--- src/rtl/alu_seq_core.sv ---
// Registered MIPS R-type ALU core (AND/OR/ADD/SUB/SLT, iterative SLL/SRL) with a
// one-entry output register and valid/ready handshakes on both sides.
module alu_seq_core #(
    parameter int unsigned WIDTH = 32,
    localparam int unsigned SHW = $clog2(WIDTH)
) (
    input  logic             clk_i,
    input  logic             rst_i,
    input  logic             in_valid_i,
    output logic             in_ready_o,
    input  logic [5:0]       funct_i,
    input  logic [WIDTH-1:0] src_a_i,
    input  logic [WIDTH-1:0] src_b_i,
    input  logic [SHW-1:0]   shamt_i,
    output logic             out_valid_o,
    input  logic             out_ready_i,
    output logic [WIDTH-1:0] result_o,
    output logic             out_zero_o,
    output logic             out_ovf_o,
    output logic             out_err_o
);

    localparam logic [5:0] FnAnd = 6'd36;
    localparam logic [5:0] FnOr  = 6'd37;
    localparam logic [5:0] FnAdd = 6'd32;
    localparam logic [5:0] FnSub = 6'd34;
    localparam logic [5:0] FnSlt = 6'd42;
    localparam logic [5:0] FnSll = 6'd0;
    localparam logic [5:0] FnSrl = 6'd2;

    typedef enum logic [0:0] {StIdle, StShift} state_e;

    state_e           state_q, state_d;
    logic [WIDTH-1:0] acc_q, acc_d;
    logic [SHW-1:0]   cnt_q, cnt_d;
    logic             left_q, left_d;
    logic [WIDTH-1:0] result_q, result_d;
    logic             zero_q, zero_d;
    logic             ovf_q, ovf_d;
    logic             err_q, err_d;
    logic             valid_q, valid_d;

    logic             accept;
    logic [WIDTH-1:0] sum, diff;
    logic             ovf_add, ovf_sub;
    logic             load;
    logic [WIDTH-1:0] load_res;
    logic             load_ovf, load_err;

    assign in_ready_o = (state_q == StIdle) && (!valid_q || out_ready_i);
    assign accept     = in_valid_i && in_ready_o;

    assign sum  = src_a_i + src_b_i;
    assign diff = src_a_i - src_b_i;
    // Signed overflow: operand signs (as seen by the adder) agree but result sign differs.
    assign ovf_add = (src_a_i[WIDTH-1] == src_b_i[WIDTH-1]) && (sum[WIDTH-1] != src_a_i[WIDTH-1]);
    assign ovf_sub = (src_a_i[WIDTH-1] != src_b_i[WIDTH-1]) && (diff[WIDTH-1] != src_a_i[WIDTH-1]);

    always_comb begin
        state_d  = state_q;
        acc_d    = acc_q;
        cnt_d    = cnt_q;
        left_d   = left_q;
        load     = 1'b0;
        load_res = '0;
        load_ovf = 1'b0;
        load_err = 1'b0;

        unique case (state_q)
            StIdle: begin
                if (accept) begin
                    unique case (funct_i)
                        FnAnd: begin load = 1'b1; load_res = src_a_i & src_b_i; end
                        FnOr:  begin load = 1'b1; load_res = src_a_i | src_b_i; end
                        FnAdd: begin load = 1'b1; load_res = sum; load_ovf = ovf_add; end
                        FnSub: begin load = 1'b1; load_res = diff; load_ovf = ovf_sub; end
                        FnSlt: begin
                            load     = 1'b1;
                            load_res = {{(WIDTH-1){1'b0}}, diff[WIDTH-1] ^ ovf_sub};
                        end
                        FnSll, FnSrl: begin
                            acc_d   = src_a_i;
                            cnt_d   = shamt_i;
                            left_d  = (funct_i == FnSll);
                            state_d = StShift;
                        end
                        default: begin load = 1'b1; load_err = 1'b1; end
                    endcase
                end
            end
            StShift: begin
                if (cnt_q != '0) begin
                    acc_d = left_q ? (acc_q << 1) : (acc_q >> 1);
                    cnt_d = cnt_q - SHW'(1);
                end else begin
                    load     = 1'b1;
                    load_res = acc_q;
                    state_d  = StIdle;
                end
            end
            default: state_d = StIdle;
        endcase
    end

    // A fresh load wins over the drain at the same edge.
    always_comb begin
        valid_d  = valid_q && !out_ready_i;
        result_d = result_q;
        zero_d   = zero_q;
        ovf_d    = ovf_q;
        err_d    = err_q;
        if (load) begin
            valid_d  = 1'b1;
            result_d = load_res;
            zero_d   = (load_res == '0);
            ovf_d    = load_ovf;
            err_d    = load_err;
        end
    end

    always_ff @(posedge clk_i) begin
        if (rst_i) begin
            state_q  <= StIdle;
            acc_q    <= '0;
            cnt_q    <= '0;
            left_q   <= 1'b0;
            result_q <= '0;
            zero_q   <= 1'b0;
            ovf_q    <= 1'b0;
            err_q    <= 1'b0;
            valid_q  <= 1'b0;
        end else begin
            state_q  <= state_d;
            acc_q    <= acc_d;
            cnt_q    <= cnt_d;
            left_q   <= left_d;
            result_q <= result_d;
            zero_q   <= zero_d;
            ovf_q    <= ovf_d;
            err_q    <= err_d;
            valid_q  <= valid_d;
        end
    end

    assign out_valid_o = valid_q;
    assign result_o    = result_q;
    assign out_zero_o  = zero_q;
    assign out_ovf_o   = ovf_q;
    assign out_err_o   = err_q;

endmodule

--- config.mk ---
export PLATFORM = asap7
export DESIGN_NAME = alu_seq_core
export DESIGN_NICKNAME = d
export VERILOG_FILES = /design/src/rtl/alu_seq_core.sv
export SDC_FILE = /design/constraint.sdc
export NUM_CORES = 1
export LEC_CHECK = 0
export BUFFER_PORTS_ARGS = -buffer_cell BUFx4_ASAP7_75t_R
export CAP_MARGIN = 20
export CORE_MARGIN = 1
export CORE_UTILIZATION = 45
export CORNER = TC
export DETAILED_ROUTE_END_ITERATION = 10
export PLACE_DENSITY = 0.65
export SETUP_SLACK_MARGIN = 30.0
export SKIP_CTS_REPAIR_TIMING = 1
export SLEW_MARGIN = 20
export SYNTH_ARGS = -nofsm -noshare
export SYNTH_HDL_FRONTEND = slang
export SYNTH_SLANG_ARGS = --single-unit
--- constraint.sdc ---
# times in ps, capacitances in fF
create_clock -name clk_i -period 1560 [get_ports clk_i]
set_input_delay 156 -clock clk_i [delete_from_list [all_inputs] [get_ports clk_i]]
set_output_delay 156 -clock clk_i [all_outputs]
set_load 0.5 [all_outputs]
--- asap7_excerpts/config.mk ---
# Excerpt of asap7/config.mk
# A value set with ?= is a default, which the design's own settings replace.
export DONT_USE_CELLS          = *x1p*_ASAP7* *xp*_ASAP7*
export DONT_USE_CELLS          += SDF* ICG*
export PLACE_DENSITY ?= 0.60
export MIN_ROUTING_LAYER       ?= M2
export MIN_CLK_ROUTING_LAYER   ?= M4
export MAX_ROUTING_LAYER       ?= M7
--- asap7_excerpts/tech.lef ---
# Excerpt of asap7/lef/asap7_tech_1x_201209.lef
LAYER M1
  TYPE ROUTING ;
  DIRECTION VERTICAL ;
  PITCH 0.036 ;
  WIDTH 0.018 ;
END M1
LAYER M2
  TYPE ROUTING ;
  DIRECTION HORIZONTAL ;
  WIDTH 0.018 ;
  PITCH 0.045 0.036 ;
END M2
LAYER M3
  TYPE ROUTING ;
  DIRECTION VERTICAL ;
  PITCH 0.036 ;
  WIDTH 0.018 ;
END M3
LAYER M4
  TYPE ROUTING ;
  DIRECTION HORIZONTAL ;
  PITCH 0.048 ;
  WIDTH 0.024 ;
END M4
LAYER M5
  TYPE ROUTING ;
  DIRECTION VERTICAL ;
  PITCH 0.048 ;
  WIDTH 0.024 ;
END M5
LAYER M6
  TYPE ROUTING ;
  DIRECTION HORIZONTAL ;
  PITCH 0.064 ;
  WIDTH 0.032 ;
END M6
LAYER M7
  TYPE ROUTING ;
  DIRECTION VERTICAL ;
  PITCH 0.064 ;
  WIDTH 0.032 ;
  TYPE ROUTING ;
  DIRECTION VERTICAL ;
END M7
# Excerpt of asap7/lef/asap7sc7p5t_28_R_1x_220121a.lef
SITE asap7sc7p5t
  CLASS CORE ;
  SIZE 0.054 BY 0.270 ;
END asap7sc7p5t
--- asap7_excerpts/setRC.tcl ---
# Excerpt of asap7/setRC.tcl
# Resistance in kohm and capacitance in fF, per um of wire. Final timing uses extracted values instead.
set_layer_rc -layer M2 -resistance 4.62311E-02 -capacitance 1.84542E-01
set_layer_rc -layer M3 -resistance 3.63251E-02 -capacitance 1.53955E-01
set_layer_rc -layer M4 -resistance 2.03083E-02 -capacitance 1.89434E-01
set_layer_rc -layer M5 -resistance 1.93005E-02 -capacitance 1.71593E-01
set_layer_rc -layer M6 -resistance 1.18619E-02 -capacitance 1.76146E-01
set_layer_rc -layer M7 -resistance 1.25311E-02 -capacitance 1.47030E-01
set_wire_rc -signal -resistance 3.23151E-02 -capacitance 1.73323E-01
set_wire_rc -clock -resistance 5.13971E-02 -capacitance 1.44549E-01
--- asap7_excerpts/cells.lib ---
/* An excerpt, not the whole library; the values are those that the flow read. It holds, for a
   selection of cell families, the type with the most instances after synthesis of run 1. It also
   covers part of the worst setup path after layout of run 1. Delay tables are given for some arcs
   of that path. The other tables are samples, cut to their first index points. All files have the
   units and conditions of the first. Other cells, attributes and tables are omitted. */
/* asap7/lib/NLDM/asap7sc7p5t_AO_RVT_TT_nldm_211120.lib.gz */
library (asap7sc7p5t_AO_RVT_TT_nldm_211120) {
  delay_model : table_lookup;
  capacitive_load_unit (1,ff);
  leakage_power_unit : "1pW";
  time_unit : "1ps";
  voltage_unit : "1V";
  nom_temperature : 25;
  nom_voltage : 0.7;
  operating_conditions (PVT_0P7V_25C) {
    process : 1;
    temperature : 25;
    voltage : 0.7;
  }
  lu_table_template (delay_template_7x7_x1) {
    variable_1 : input_net_transition;
    variable_2 : total_output_net_capacitance;
  }
  cell (AO21x1_ASAP7_75t_R) {
    area : 0.08748;
    pin (Y) {
      direction : output;
      function : "(A1 * A2) + (B)";
      max_capacitance : 46.08;
      timing () {
        related_pin : "A1";
        timing_sense : positive_unate;
        timing_type : combinational;
        cell_rise (delay_template_7x7_x1) {
          index_1 ("5, 10, 20, 40, 80, 160, 320");
          index_2 ("0.72, 1.44, 2.88, 5.76, 11.52, 23.04, 46.08");
          values ( \
            "16.8285, 20.1315, 26.1334, 37.6339, 60.389, 105.778, 196.485", \
            "17.9467, 21.2481, 27.2445, 38.7606, 61.5235, 106.916, 197.625", \
            "20.0007, 23.3056, 29.3142, 40.8346, 63.5969, 109.003, 199.711", \
            "23.2077, 26.5691, 32.6803, 44.2963, 67.0603, 112.454, 203.159", \
            "27.6701, 31.1322, 37.3384, 48.9916, 71.9463, 117.421, 208.067", \
            "33.8529, 37.4959, 43.7867, 55.4541, 78.312, 123.786, 214.718", \
            "41.1991, 45.2158, 51.8244, 63.7068, 86.6787, 131.555, 222.424" \
          );
        }
      }
    }
    pin (A1) {
      direction : input;
      capacitance : 0.556025;
    }
    pin (A2) {
      direction : input;
      capacitance : 0.57002;
    }
    pin (B) {
      direction : input;
      capacitance : 0.570737;
    }
  }
}
/* asap7/lib/NLDM/asap7sc7p5t_INVBUF_RVT_TT_nldm_220122.lib.gz */
library (asap7sc7p5t_INVBUF_RVT_TT_nldm_211120) {
  cell (INVx1_ASAP7_75t_R) {
    area : 0.04374;
    leakage_power () {
      value : 51.1588;
    }
    pin (Y) {
      direction : output;
      function : "!A";
      max_capacitance : 46.08;
    }
    pin (A) {
      direction : input;
      capacitance : 0.619928;
    }
  }
}
/* asap7/lib/NLDM/asap7sc7p5t_OA_RVT_TT_nldm_211120.lib.gz */
library (asap7sc7p5t_OA_RVT_TT_nldm_211120) {
  lu_table_template (delay_template_7x7_x1) {
    variable_1 : input_net_transition;
    variable_2 : total_output_net_capacitance;
  }
  cell (OA21x2_ASAP7_75t_R) {
    area : 0.10206;
    pin (Y) {
      direction : output;
      function : "(A1 * B) + (A2 * B)";
      max_capacitance : 92.16;
      timing () {
        related_pin : "A2";
        timing_sense : positive_unate;
        timing_type : combinational;
        cell_rise (delay_template_7x7_x1) {
          index_1 ("5, 10, 20, 40, 80, 160, 320");
          index_2 ("1.44, 2.88, 5.76, 11.52, 23.04, 46.08, 92.16");
          values ( \
            "20.4887, 24.1613, 30.5242, 42.2934, 65.2524, 110.895, 202.052", \
            "21.9589, 25.6327, 31.9927, 43.7654, 66.7226, 112.372, 203.535", \
            "25.0815, 28.7889, 35.1427, 46.9353, 69.8954, 115.543, 206.698", \
            "30.4579, 34.2161, 40.6171, 52.3912, 75.3931, 120.895, 212.078", \
            "37.5219, 41.3087, 47.7612, 59.6693, 82.7728, 128.479, 219.645", \
            "46.9983, 50.9958, 57.5729, 69.4294, 92.5003, 138.457, 229.699", \
            "59.203, 63.6629, 70.8794, 82.654, 105.725, 151.373, 243.092" \
          );
        }
      }
    }
    pin (A1) {
      direction : input;
      capacitance : 0.554684;
    }
    pin (A2) {
      direction : input;
      capacitance : 0.584891;
    }
    pin (B) {
      direction : input;
      capacitance : 0.572654;
    }
  }
}
/* asap7/lib/NLDM/asap7sc7p5t_SIMPLE_RVT_TT_nldm_211120.lib.gz */
library (asap7sc7p5t_SIMPLE_RVT_TT_nldm_211120) {
  lu_table_template (delay_template_7x7_x1) {
    variable_1 : input_net_transition;
    variable_2 : total_output_net_capacitance;
  }
  power_lut_template (power_template_7x7_x1) {
    variable_1 : input_transition_time;
    variable_2 : total_output_net_capacitance;
  }
  cell (AND2x2_ASAP7_75t_R) {
    area : 0.08748;
    leakage_power () {
      value : 149.786;
    }
    pin (Y) {
      direction : output;
      function : "(A * B)";
      max_capacitance : 92.16;
      timing () {
        related_pin : "B";
        timing_sense : positive_unate;
        timing_type : combinational;
        cell_rise (delay_template_7x7_x1) {
          index_1 ("5, 10, 20, 40, 80, 160, 320");
          index_2 ("1.44, 2.88, 5.76, 11.52, 23.04, 46.08, 92.16");
          values ( \
            "19.3874, 22.9997, 29.2926, 41.028, 63.9819, 109.645, 200.823", \
            "21.042, 24.6474, 30.9179, 42.684, 65.5665, 111.298, 202.421", \
            "24.0901, 27.6689, 33.958, 45.7099, 68.6626, 114.338, 205.529", \
            "29.1856, 32.8519, 39.2134, 50.9233, 73.883, 119.549, 210.757", \
            "35.9253, 39.6315, 46.0417, 57.8838, 80.9535, 126.654, 217.862", \
            "44.7857, 48.6958, 55.1477, 66.9493, 90.0904, 136.087, 227.247", \
            "55.5272, 59.9823, 66.7524, 78.5316, 101.355, 147.208, 238.648" \
          );
        }
      }
      internal_power () {
        related_pin : "B";
        rise_power (power_template_7x7_x1) {
          index_1 ("5, 10, 20");
          index_2 ("1.44, 2.88");
          values ( \
            "0.175097, 0.183024", \
            "0.171715, 0.179555", \
            "0.165623, 0.170173" \
          );
        }
      }
    }
    pin (A) {
      direction : input;
      capacitance : 0.483326;
    }
    pin (B) {
      direction : input;
      capacitance : 0.526322;
    }
  }
  cell (NAND2x1_ASAP7_75t_R) {
    area : 0.08748;
    leakage_power () {
      value : 91.2355;
    }
    pin (Y) {
      direction : output;
      function : "(!A) + (!B)";
      max_capacitance : 46.08;
      internal_power () {
        related_pin : "B";
        rise_power (power_template_7x7_x1) {
          index_1 ("5, 10, 20");
          index_2 ("0.72, 1.44, 2.88");
          values ( \
            "0.193895, 0.201608, 0.207855", \
            "0.186267, 0.19231, 0.1993", \
            "0.178721, 0.183319, 0.190284" \
          );
        }
      }
    }
    pin (A) {
      direction : input;
      capacitance : 0.990183;
    }
    pin (B) {
      direction : input;
      capacitance : 0.990331;
    }
  }
}
======== Word level (Yosys, flattened, before mapping) ========
Cells that the tools add are included.
storage, ports and cells
  register bits ........................... 75
  output and inout bits ................... 37
  input bits .............................. 79
  word-level logic and storage cells ...... 72
cells by class
  add/sub/neg operators ................... 3
  multiplexer cells ....................... 28
  reduce and logical (&&, ||, !) cells .... 15
  equality and inequality tests ........... 13
  bitwise logic cells ..................... 4
operator list
  kind                 number
  $mux 32              6
  $pmux 32 s5          1
  $pmux 32 s2          2
  $add 32x32->32       1
  $and 32x32->32       1
  $logic_not 32->1     1
  $or 32x32->32        1
  $sub 32x32->32       1
  $eq 6x6->1 const B   5
  $mux 5               3
  $mux 1               12
  $pmux 5 s2           1
  $reduce_or 7->1      1
  $eq 6x2->1 const B   1
  $logic_not 6->1      1
  $pmux 1 s2           3
  $reduce_and 3->1     2
  $logic_and 1x1->1    5
  $reduce_bool 5->1    1
  $sub 5x1->5 const B  1
  $ne 2x1->1 const B   2
  $ne 1x1->1           3
  $logic_not 1->1      2
  $ne 2x2->1 const B   1
  5 further kinds      5

======== Longest topological paths before layout ========
Gate-level depths: netlist of run 1.
  word-level depth ........................ 8
  mapped depth ............................ 21
  gate-level depth less buffers ........... 20

======== Least setup slack after synthesis of run 1 ========
Ideal clock, no wire load.
  kind .................................... input -> register
  from .................................... in src_a_i[3]
  to ...................................... reg zero_q (netlist: out_zero_o)
  data required time ...................... 1539.6 ps
  setup time .............................. 20.4 ps
  arrival ................................. 733.7 ps
  setup slack ............................. 805.9 ps
  buffers on the path ..................... 1
  cell stages on the path ................. 21
  cell sequence ........................... BUFx2 > XOR2x2 > AOI211x1 > OA31x2 > AO21x1 > AO211x2 > AO21x1 > AOI221x1 > OA21x2 > INVx1 > FAx1 > NAND2x1 > OA33x2 > OA21x2 > OA22x2 > AND5x1 > AND5x1 > AND5x1 > AND5x1 > AND4x1 > AO33x2
on the way
  word-level cells in the longest chain between the ends .. 8
  elaborated cells between the ends (all ways) .. 11
  those cells by class .................... 2 x add/sub; 1 x eq/ne; 3 x mux; 3 x bitwise; 2 x reduce/logical
RTL lines
  element               line  source
  from (decl)           12    input logic [WIDTH-1:0] src_a_i,
  $sub 32x32->32        54    assign diff = src_a_i - src_b_i;
  $ne 1x1->1            57    assign ovf_sub = (src_a_i[WIDTH-1] != src_b_i[WIDTH-1]) && (diff[WIDTH-1] != src_a_i[WIDTH-1]);
  $logic_and 1x1->1     57
  $xor 1x1->1           79    load_res = {{(WIDTH-1){1'b0}}, diff[WIDTH-1] ^ ovf_sub};
  $pmux 32 s5 *         72    unique case (funct_i)
  $mux 32 *             71    if (accept) begin
  $pmux 32 s2 *         69    unique case (state_q)
  $logic_not 32->1 *    115   zero_d = (load_res == '0);
  to (signal assigned)  138   zero_q <= zero_d;
  to (decl)             38    logic zero_q, zero_d;
Every way passes the cells marked *; elsewhere a longest branch is shown, timed or not.
A chain may end at the register's enable or synchronous reset.

======== Worst setup path in the final report of run 1 ========
  from .................................... in src_b_i[2]
  to ...................................... reg zero_q (netlist: out_zero_o)
on the way
  word-level cells in the longest chain between the ends .. 8
  elaborated cells between the ends (all ways) .. 11
  those cells by class .................... 2 x add/sub; 1 x eq/ne; 3 x mux; 3 x bitwise; 2 x reduce/logical
RTL lines
  element             line  source
  from (decl)         13    input logic [WIDTH-1:0] src_b_i,
  $sub 32x32->32      54
  $ne 1x1->1          57
  $logic_and 1x1->1   57
  $xor 1x1->1         79
  $pmux 32 s5 *       72
  $mux 32 *           71
  $pmux 32 s2 *       69
  $logic_not 32->1 *  115
Marked as above.

======== Use of the excerpt's cells after synthesis of run 1 ========
instances and area
  cell type                      number  area of all instances (sq um)
  INVx1                          130     5.686
  NAND2x1                        117     10.235
  AND2x2                         107     9.360
  AO21x1                         104     9.098
  OA21x2                         29      2.960
  types not in the excerpt (48)  775     108.388
  all cells                      1262    145.727

======== Cell delays on the worst setup path of the routed design of run 1 ========
Extracted parasitics: loads include the wires, and delays are computed at the effective capacitance, not at the whole load.
launch
  kind .................................... input -> register
  arrival at the input port ............... 156.0 ps
arcs
  cell type  timing arc  transitions  input wire delay (ps)  slew at the input (ps)  fanout  output load (fF)  arc delay (ps)
  BUFx4      A->Y        fall->fall   0.1                    0.2                     9       8.23              30.4
  INVx1      A->Y        fall->rise   0.5                    23.2                    4       3.44              24.4
  AND2x2     B->Y        rise->rise   0.2                    35.3                    2       1.61              28.4
  OA31x2     A1->Y       rise->rise   0.1                    13.1                    3       2.50              32.8
  AO21x1     A2->Y       rise->rise   0.5                    18.4                    3       2.85              29.8
  AO211x2    A1->Y       rise->rise   0.3                    29.7                    3       3.33              39.2
  AO21x1     A1->Y       rise->rise   1.0                    22.2                    2       2.64              28.5
  AOI221x1   B2->Y       rise->fall   0.5                    28.0                    2       1.68              23.8
  OA21x2     A1->Y       fall->fall   0.2                    34.4                    3       3.36              35.1
  INVx1      A->Y        fall->rise   0.7                    18.9                    1       1.53              15.2
  FAx1       CI->CON     rise->fall   0.1                    18.2                    1       1.20              21.2
  NAND2x1    B->Y        fall->rise   0.1                    31.8                    1       0.66              15.6
  OA33x2     B1->Y       rise->rise   0.1                    17.2                    1       0.73              27.4
  OA21x2     A2->Y       rise->rise   0.1                    10.7                    1       0.72              20.3
  OA22x2     B2->Y       rise->rise   0.1                    11.9                    2       1.68              24.2
  AND5x1     E->Y        rise->rise   0.1                    16.2                    1       0.66              41.8
  AND5x1     E->Y        rise->rise   0.1                    16.0                    1       0.59              41.4
  AND5x1     B->Y        rise->rise   0.0                    16.1                    1       1.08              40.6
  AND5x1     C->Y        rise->rise   0.2                    19.9                    1       0.64              41.1
  AND4x1     B->Y        rise->rise   0.0                    16.3                    1       0.84              31.1
  AO33x2     B1->Y       rise->rise   0.1                    16.0                    1       0.82              30.1
end of the path
  arrival ................................. 783.3 ps
  data required time ...................... 1614.1 ps
  setup slack ............................. 830.8 ps

==> results of run 1 <==
==> Yosys cell counts (3+ instances only) <==
master    number
OR4x1          4
AO21x1       104
XNOR2x1        8
AND4x1        13
OA211x2       88
OR2x2         24
AO221x1       25
BUFx4f         5
AND2x2       107
OA21x2        29
OA22x2         6
MAJx3          6
OAI22x1        4
OAI21x1       16
AND5x1         6
XNOR2x2       41
OA31x2         5
BUFx2         71
AOI221x1       7
BUFx3          6
DFFHQNx1      75
XOR2x2        34
AND3x1        46
NAND3x1        6
NAND2x1      117
AO32x1        20
FAx1           3
AOI211x1       7
OR3x1         25
NOR2x1        33
AO211x2        4
BUFx6f         8
INVx1        130
AND4x2         4
OA222x2        9
MAJx2         82
AOI22x1       13
BUFx8          6
AO31x2        10
AO222x2        3
AOI21x1       34
==> worst paths after layout <==
check | startpoint | to | slack (ps) | depth (start not counted)
worst max-delay path | src_b_i[2] | out_zero_o | 831 | 21
worst min-delay path | result_o[1] | result_o[1] | 58 | 1
worst max register to register | state_q | out_zero_o | 965 | 12
worst min register to register | result_o[1] | result_o[1] | 58 | 1
==> power groups by stage <==
stage | clock network (W) | logic (W) | registers, W
2_1_floorplan | 0 | 0.0000718 | 0.0000607
3_3_place_gp | 0 | 0.0000843 | 0.0000610
3_5_place_dp | 0 | 0.0000845 | 0.0000610
4_1_cts | 0.0000428 | 0.0000847 | 0.0000585
5_1_grt | 0.0000447 | 0.0000885 | 0.0000586
6_report | 0.0000431 | 0.0000856 | 0.0000585
==> layout by cell type, fill, tap and decap left out, types with 13 or more instances in the layout <==
cell type and n:
DFFHQNx1 74, AND4x1 13, XNOR2x2 41, NAND2x1 117
MAJx2 82, INVx1 130, OA21x2 29, OR2x2 24
BUFx4 124, AND2x2 107, XOR2x2 34, OA211x2 88
NOR2x1 33, AO221x1 25, AND3x1 46, AOI21x1 34
AOI22x1 13, OR3x1 25, AO21x1 104, AO32x1 20
OAI21x1 16
==> through the flow <==
| step | power (W) | hold slack, ps | setup WS (ps) |
|---|---|---|---|
| 2_1_floorplan | 0.000133 | 56.4 | 806 |
| 3_3_place_gp | 0.000145 | 59.0 | 767 |
| 3_5_place_dp | 0.000146 | 58.7 | 759 |
| 4_1_cts | 0.000186 | 59.2 | 834 |
| 5_1_grt | 0.000192 | 61.9 | 819 |
| 6_report | 0.000187 | 58.4 | 831 |
==> logic make-up after synthesis <==
logic type / share of synthesized area [%]
AO/OA/AOI/OAI: 32.7
adder cells (fa/ha/maj): 8.40
buffers and inverters: 10.1
AND/OR/NAND/NOR: 24.6
XOR/XNOR: 9.21
flip-flops: 15.0
==> state kept, by name, indices dropped and copies added (netlist names) <==
name,flops
out_err_o,1
out_ovf_o,1
cnt_q,5
out_valid_o,1
left_q,1
acc_q,32
out_zero_o,1
result_o,32
state_q,1
==> area by class of cell <==
type | count | area [um2] | share of cell area (%)
clock inverter | 4 | 0.365 | 0.235
multi-input combinational | 957 | 109 | 70.5
sequential | 75 | 21.9 | 14.1
tap | 132 | 3.85 | 2.48
timing repair buffer | 121 | 12.4 | 7.99
clock buffer | 12 | 1.55 | 0.998
inverter | 131 | 5.74 | 3.71
==> layer usage <==
layer / wire, um / GRT usage, % / share of wire [%]
M7: 0 / 0 / 0
M6: 0 / 0 / 0
M5: 93 / 1.78 / 2.3
M4: 410 / 2.78 / 10
M3: 2040 / 25.1 / 50
M2: 1520 / 27.5 / 37
==> key figures, run 1 <==
Pwr
  • Int Power: 0.000120 W
  • Power Density: 1210 nW/um2
  • Comb pwr share: 45.7%
  • Register share of total power: 31.3%
  • Leakage: 139 nW
  • Switching power total: 0.0000674 W
  • Clk pwr share: 23.0%
  • Max IR drop VDD: 0.755 mV
  • Net Sw Frac: 36.0%

Global routing
  • GRT overflow: 0
  • Global-route usage over all layers: 11.9%
  • Number of global-route vias before repair: 10500
  • First-pass GRT wire length: 6010 um
  • Largest net degree at the start of global routing: 55

Synth
  • Top cells by area, synth: DFFHQNx1 15%, MAJx2 7.4%, OA211x2 7.0%
  • Yosys top cell area share: 15.0%
  • Syn_nets: 1344
  • Asr flop ratio synth: 0%
  • Synth Instances: 1262
  • Sequential share of the synthesized area: 15.0%
  • Synth area leader: DFFHQNx1
  • Post-Syn Area: 146 um2
  • Ys flop type: DFFHQNx1
  • Syn_area_per_cell: 0.115 um2
  • Cell variety after synth: 53
  • Yosys reg bits: 75
  • Yosys warnings: 1

Cells and area
  • Area grow syn2layout: 6.30%
  • Fin nets: 1377
  • Ant diodes: 0
  • Design Area, Final: 155 um2
  • Layout cell share with drive strength beyond 1: 46.2%
  • Filler cell count: 1751
  • Final Util: 48.5%
  • Final cell count without fillers: 1432

Placed design
  • Final HPWL DP: 3100 um
  • PortBufs: 115
  • DP Area: 153 um2
  • Placer Congestion: 0.617
  • Dpl cells: 1414

Detailed routing
  • DRT Wirelength: 4060 um
  • Via Count: 12300
  • Starting DRC count in detailed routing: 393
  • ANT nets after route: 0
  • Post-route DRC: 0
  • Wire per inst: 2.83 um
  • DRT Pass-1 Iters: 4
  • Avg Vias per Cell: 8.58

Clock network
  • Clock Latency Late Sink: 67 ps
  • Reg clk slew, reported paths: 25 ps
  • Clock buffer depth: 2
  • Total CTS buffers: 9
  • H-tree depth: 3
  • CTS tree: built
  • Clock Tree Root: BUFx4
  • CTS Sinks: 75

Worst setup path
  • Slowest CP cell: AND5x1
  • Buffer and inverter count on the worst path: 3
  • Crit-path max cell delay: 42 ps
  • Largest delay contributor family on the critical path: compound AO/OA/AOI/OAI gates
  • Worst EP required: 1614 ps
  • CP Launch Type: input pin
  • Arrival @ worst endpoint: 783 ps
  • Critical path type: in -> reg
  • CP dominant cell by count: AND5x1
  • Setup crit end kind: flip-flop
  • Crit path max fanout: 9
  • Worst path cell trace: BUFx4, INVx1, AND2x2, OA31x2, AO21x1, AO211x2, AO21x1, AOI221x1, OA21x2, INVx1, FAx1, NAND2x1, OA33x2, OA21x2, OA22x2, AND5x1, AND5x1, AND5x1, AND5x1, AND4x1, AO33x2

Die
  • Starting Density: 45.6%
  • IO Count: 116
  • Core ar.: 319 um2
  • Row count: 66
  • Horiz. Die Dim: 20.0 um
  • DIE HEIGHT: 20.0 um
  • Die area: 400 um2

STA
  • Max Clock Freq: 1370 MHz
  • Part of the cycle the worst path needs: 46.7%
  • Slew HR: 19.9%
  • Setup Skew: 5.04 ps
  • Fin. max-slew vios: 0
  • Total Neg Setup Slack: 0 ps
  • Final hold vios: 0
  • RSZ-0062 raised after global routing: no
  • Worst-Margin Slew: 256 ps
  • Setup violators final: 0
  • Min cycle time layout: 729 ps

Status
  • Outcome: completed

Job
  • Max-Cap Viols: 0

Worst hold path
  • Hold Crit Class: reg -> reg
Note: power is estimated with default switching activity, not from simulation.
==> run 2: changes to the inputs <==
- PLACE_DENSITY: 0.65 -> 0.68
- clock period: 1560 -> 590 ps (I/O delays scaled with it)
==> key figures, run 2 (synthesis gave the netlist of run 1 again) <==
Cells and area
  • Final cell count without fillers: 1564 (+9.2%)
  • Layout cell share with drive strength beyond 1: 51.5% (+5.2 points)
  • Most frequent cells in the layout: 134 x BUFx3, 127 x INVx1, 118 x BUFx4, 117 x NAND2x1, 107 x AND2x2
  • Design Area, Final: 167 um2 (+7.8%)
  • Area grow syn2layout: 14.6%
  • Final Util: 52.3% (+3.8 points)
  • Fin nets: 1509 (+9.6%)
  • Leading cell type in the layout, fill and taps excluded: BUFx3
  • Ant diodes: 0 (unchanged)

Die
  • IO Count: 116 (unchanged)
  • Core ar.: 319 um2 (unchanged)
  • Starting Density: 45.6% (unchanged)
  • Horiz. Die Dim: 20.0 um (unchanged)
  • Die area: 400 um2 (unchanged)
  • Row count: 66 (unchanged)
  • DIE HEIGHT: 20.0 um (unchanged)

Detailed routing
  • M4 wire len: 454 um (+11%)
  • DR WL M3: 1980 um (-2.6%)
  • Starting DRC count in detailed routing: 335 (-15%)
  • Avg Vias per Cell: 8.17 (-4.9%)
  • Post-route DRC: 0 (unchanged)
  • DRT Wirelength: 3980 um (-1.9%)
  • Wire per inst: 2.55 um (-10%)
  • M2 Routed Length: 1420 um (-6.6%)
  • DRT Pass-1 Iters: 4 (unchanged)
  • Via Count: 12800 (+3.9%)
  • ANT nets after route: 0 (unchanged)

STA
  • Slew HR: 21.1% (+1.2 points)
  • Final hold vios: 0 (unchanged)
  • Setup Skew: 3.89 ps (-1.15 ps)
  • Final Worst Setup Slack: 23.5 ps (-807 ps)
  • Part of the cycle the worst path needs: 96.0%
  • Fin. max-slew vios: 0 (unchanged)
  • Max Clock Freq: 1770 MHz
  • Setup violators final: 0 (unchanged)
  • RSZ-0062 raised after global routing: yes
  • Total Neg Setup Slack: 0 ps (unchanged)
  • Min cycle time layout: 566 ps
  • Worst-Margin Slew: 252 ps (-3.93 ps)

Clock network
  • CTS Sinks: 75 (unchanged)
  • Clock Tree Root: BUFx4
  • Clock buffer depth: 2 (unchanged)
  • H-tree depth: 3 (unchanged)
  • Reg clk slew, reported paths: 24 ps (about the same)
  • CTS tree: built
  • Clock Latency Late Sink: 66 ps (about the same)
  • Total CTS buffers: 9 (unchanged)

Placed design
  • Dpl cells: 1543 (+9.1%)
  • DP Area: 164 um2 (+7.5%)
  • PortBufs: 115 (unchanged)
  • Final HPWL DP: 3150 um (+1.8%)
  • Placer Congestion: 0.609 (-1.3%)
  • Dpl ws: -76.3 ps (-835 ps)

Global routing
  • GRT overflow: 0 (unchanged)
  • M2 usage: 26.9% (-0.68 points)
  • First-pass GRT wire length: 6050 um (+0.67%)
  • Largest net degree at the start of global routing: 55 (unchanged)
  • Global-route usage over all layers: 11.8% (-0.14 points)
  • M4 Resource Use GR: 2.74% (-0.039 points)
  • GRT M3 Usage: 24.4% (-0.68 points)
  • GRT Max-Usage Layer: M2
  • Number of global-route vias before repair: 11400 (+8.4%)

Worst hold path
  • Hold Crit Class: in -> reg
  • Worst Hold Path Cells: 2 (+1)

Worst setup path
  • Critical path type: in -> reg
  • Arrival @ worst endpoint: 619 ps (-164 ps)
  • Crit path max fanout: 4 (-5)
  • Worst reg2reg path depth: 12 (unchanged)
  • Setup crit end kind: flip-flop
  • CP Launch Type: input pin
  • Worst EP required: 642 ps (-972 ps)

Pwr
  • Max IR drop VDD: 1.38 mV (+83%)
  • Power Density: 3090 nW/um2 (+160%)
  • Leakage: 155 nW (+11%)

Status
  • Outcome: completed

Job
  • Max-Cap Viols: 0 (unchanged)
==> run 2: final timing paths <==
path                    start           to  slack (ps)
setup reg to reg  out_valid_o   out_zero_o         106
setup / recovery   src_b_i[6]   out_zero_o          24
hold reg to reg   result_o[1]  result_o[1]          59
hold / removal     shamt_i[4]     cnt_q[4]          32
==> run 2: metrics by stage <==
stage	hold slack, ps	power [W]
global placement	58.8	0.000408
detailed placement	58.9	0.000409
global route	27.9	0.000530
CTS	30.3	0.000512
finish	31.7	0.000516
floorplan	56.4	0.000351
==> run 2: critical path, cell delays in order <==
cell      delay [ps]
BUFx4             23
XNOR2x1           24
AND2x2            24
AO32x1            24
AO21x1            23
AO211x2           36
AO21x2            26
AOI221x1          19
OA21x2            33
INVx2             10
FAx1              18
NAND2x1           15
OA33x2            27
OA21x2            20
OA22x2            24
AND5x1            37
AND5x1            36
AND5x1            40
AND5x1            37
AND4x1            30
AO33x2            29
==> run 2: cell type report <==
| class | count | area [um2] |
|---|---|---|
| clock inverters | 5 | 0.394 |
| repair buffers | 253 | 24.5 |
| fillers | 1783 | 152 |
| clock buffers | 11 | 1.47 |
| flip-flops and latches | 75 | 21.9 |
| multi-input cells | 957 | 109 |
| inverters | 131 | 5.82 |
| well taps | 132 | 3.85 |
==> run 2: layer usage <==
metal,share of wire [%],vias to the layer above
M6,0,0
M4,11,107
M5,3.2,2
M3,50,939
M2,36,6939
M1,-,4784
M7,0,-
==> run 2: where the power goes <==
group          switching (W)  internal, W
logic               0.000119     0.000133
registers         0.00000180     0.000153
clock network      0.0000582    0.0000511
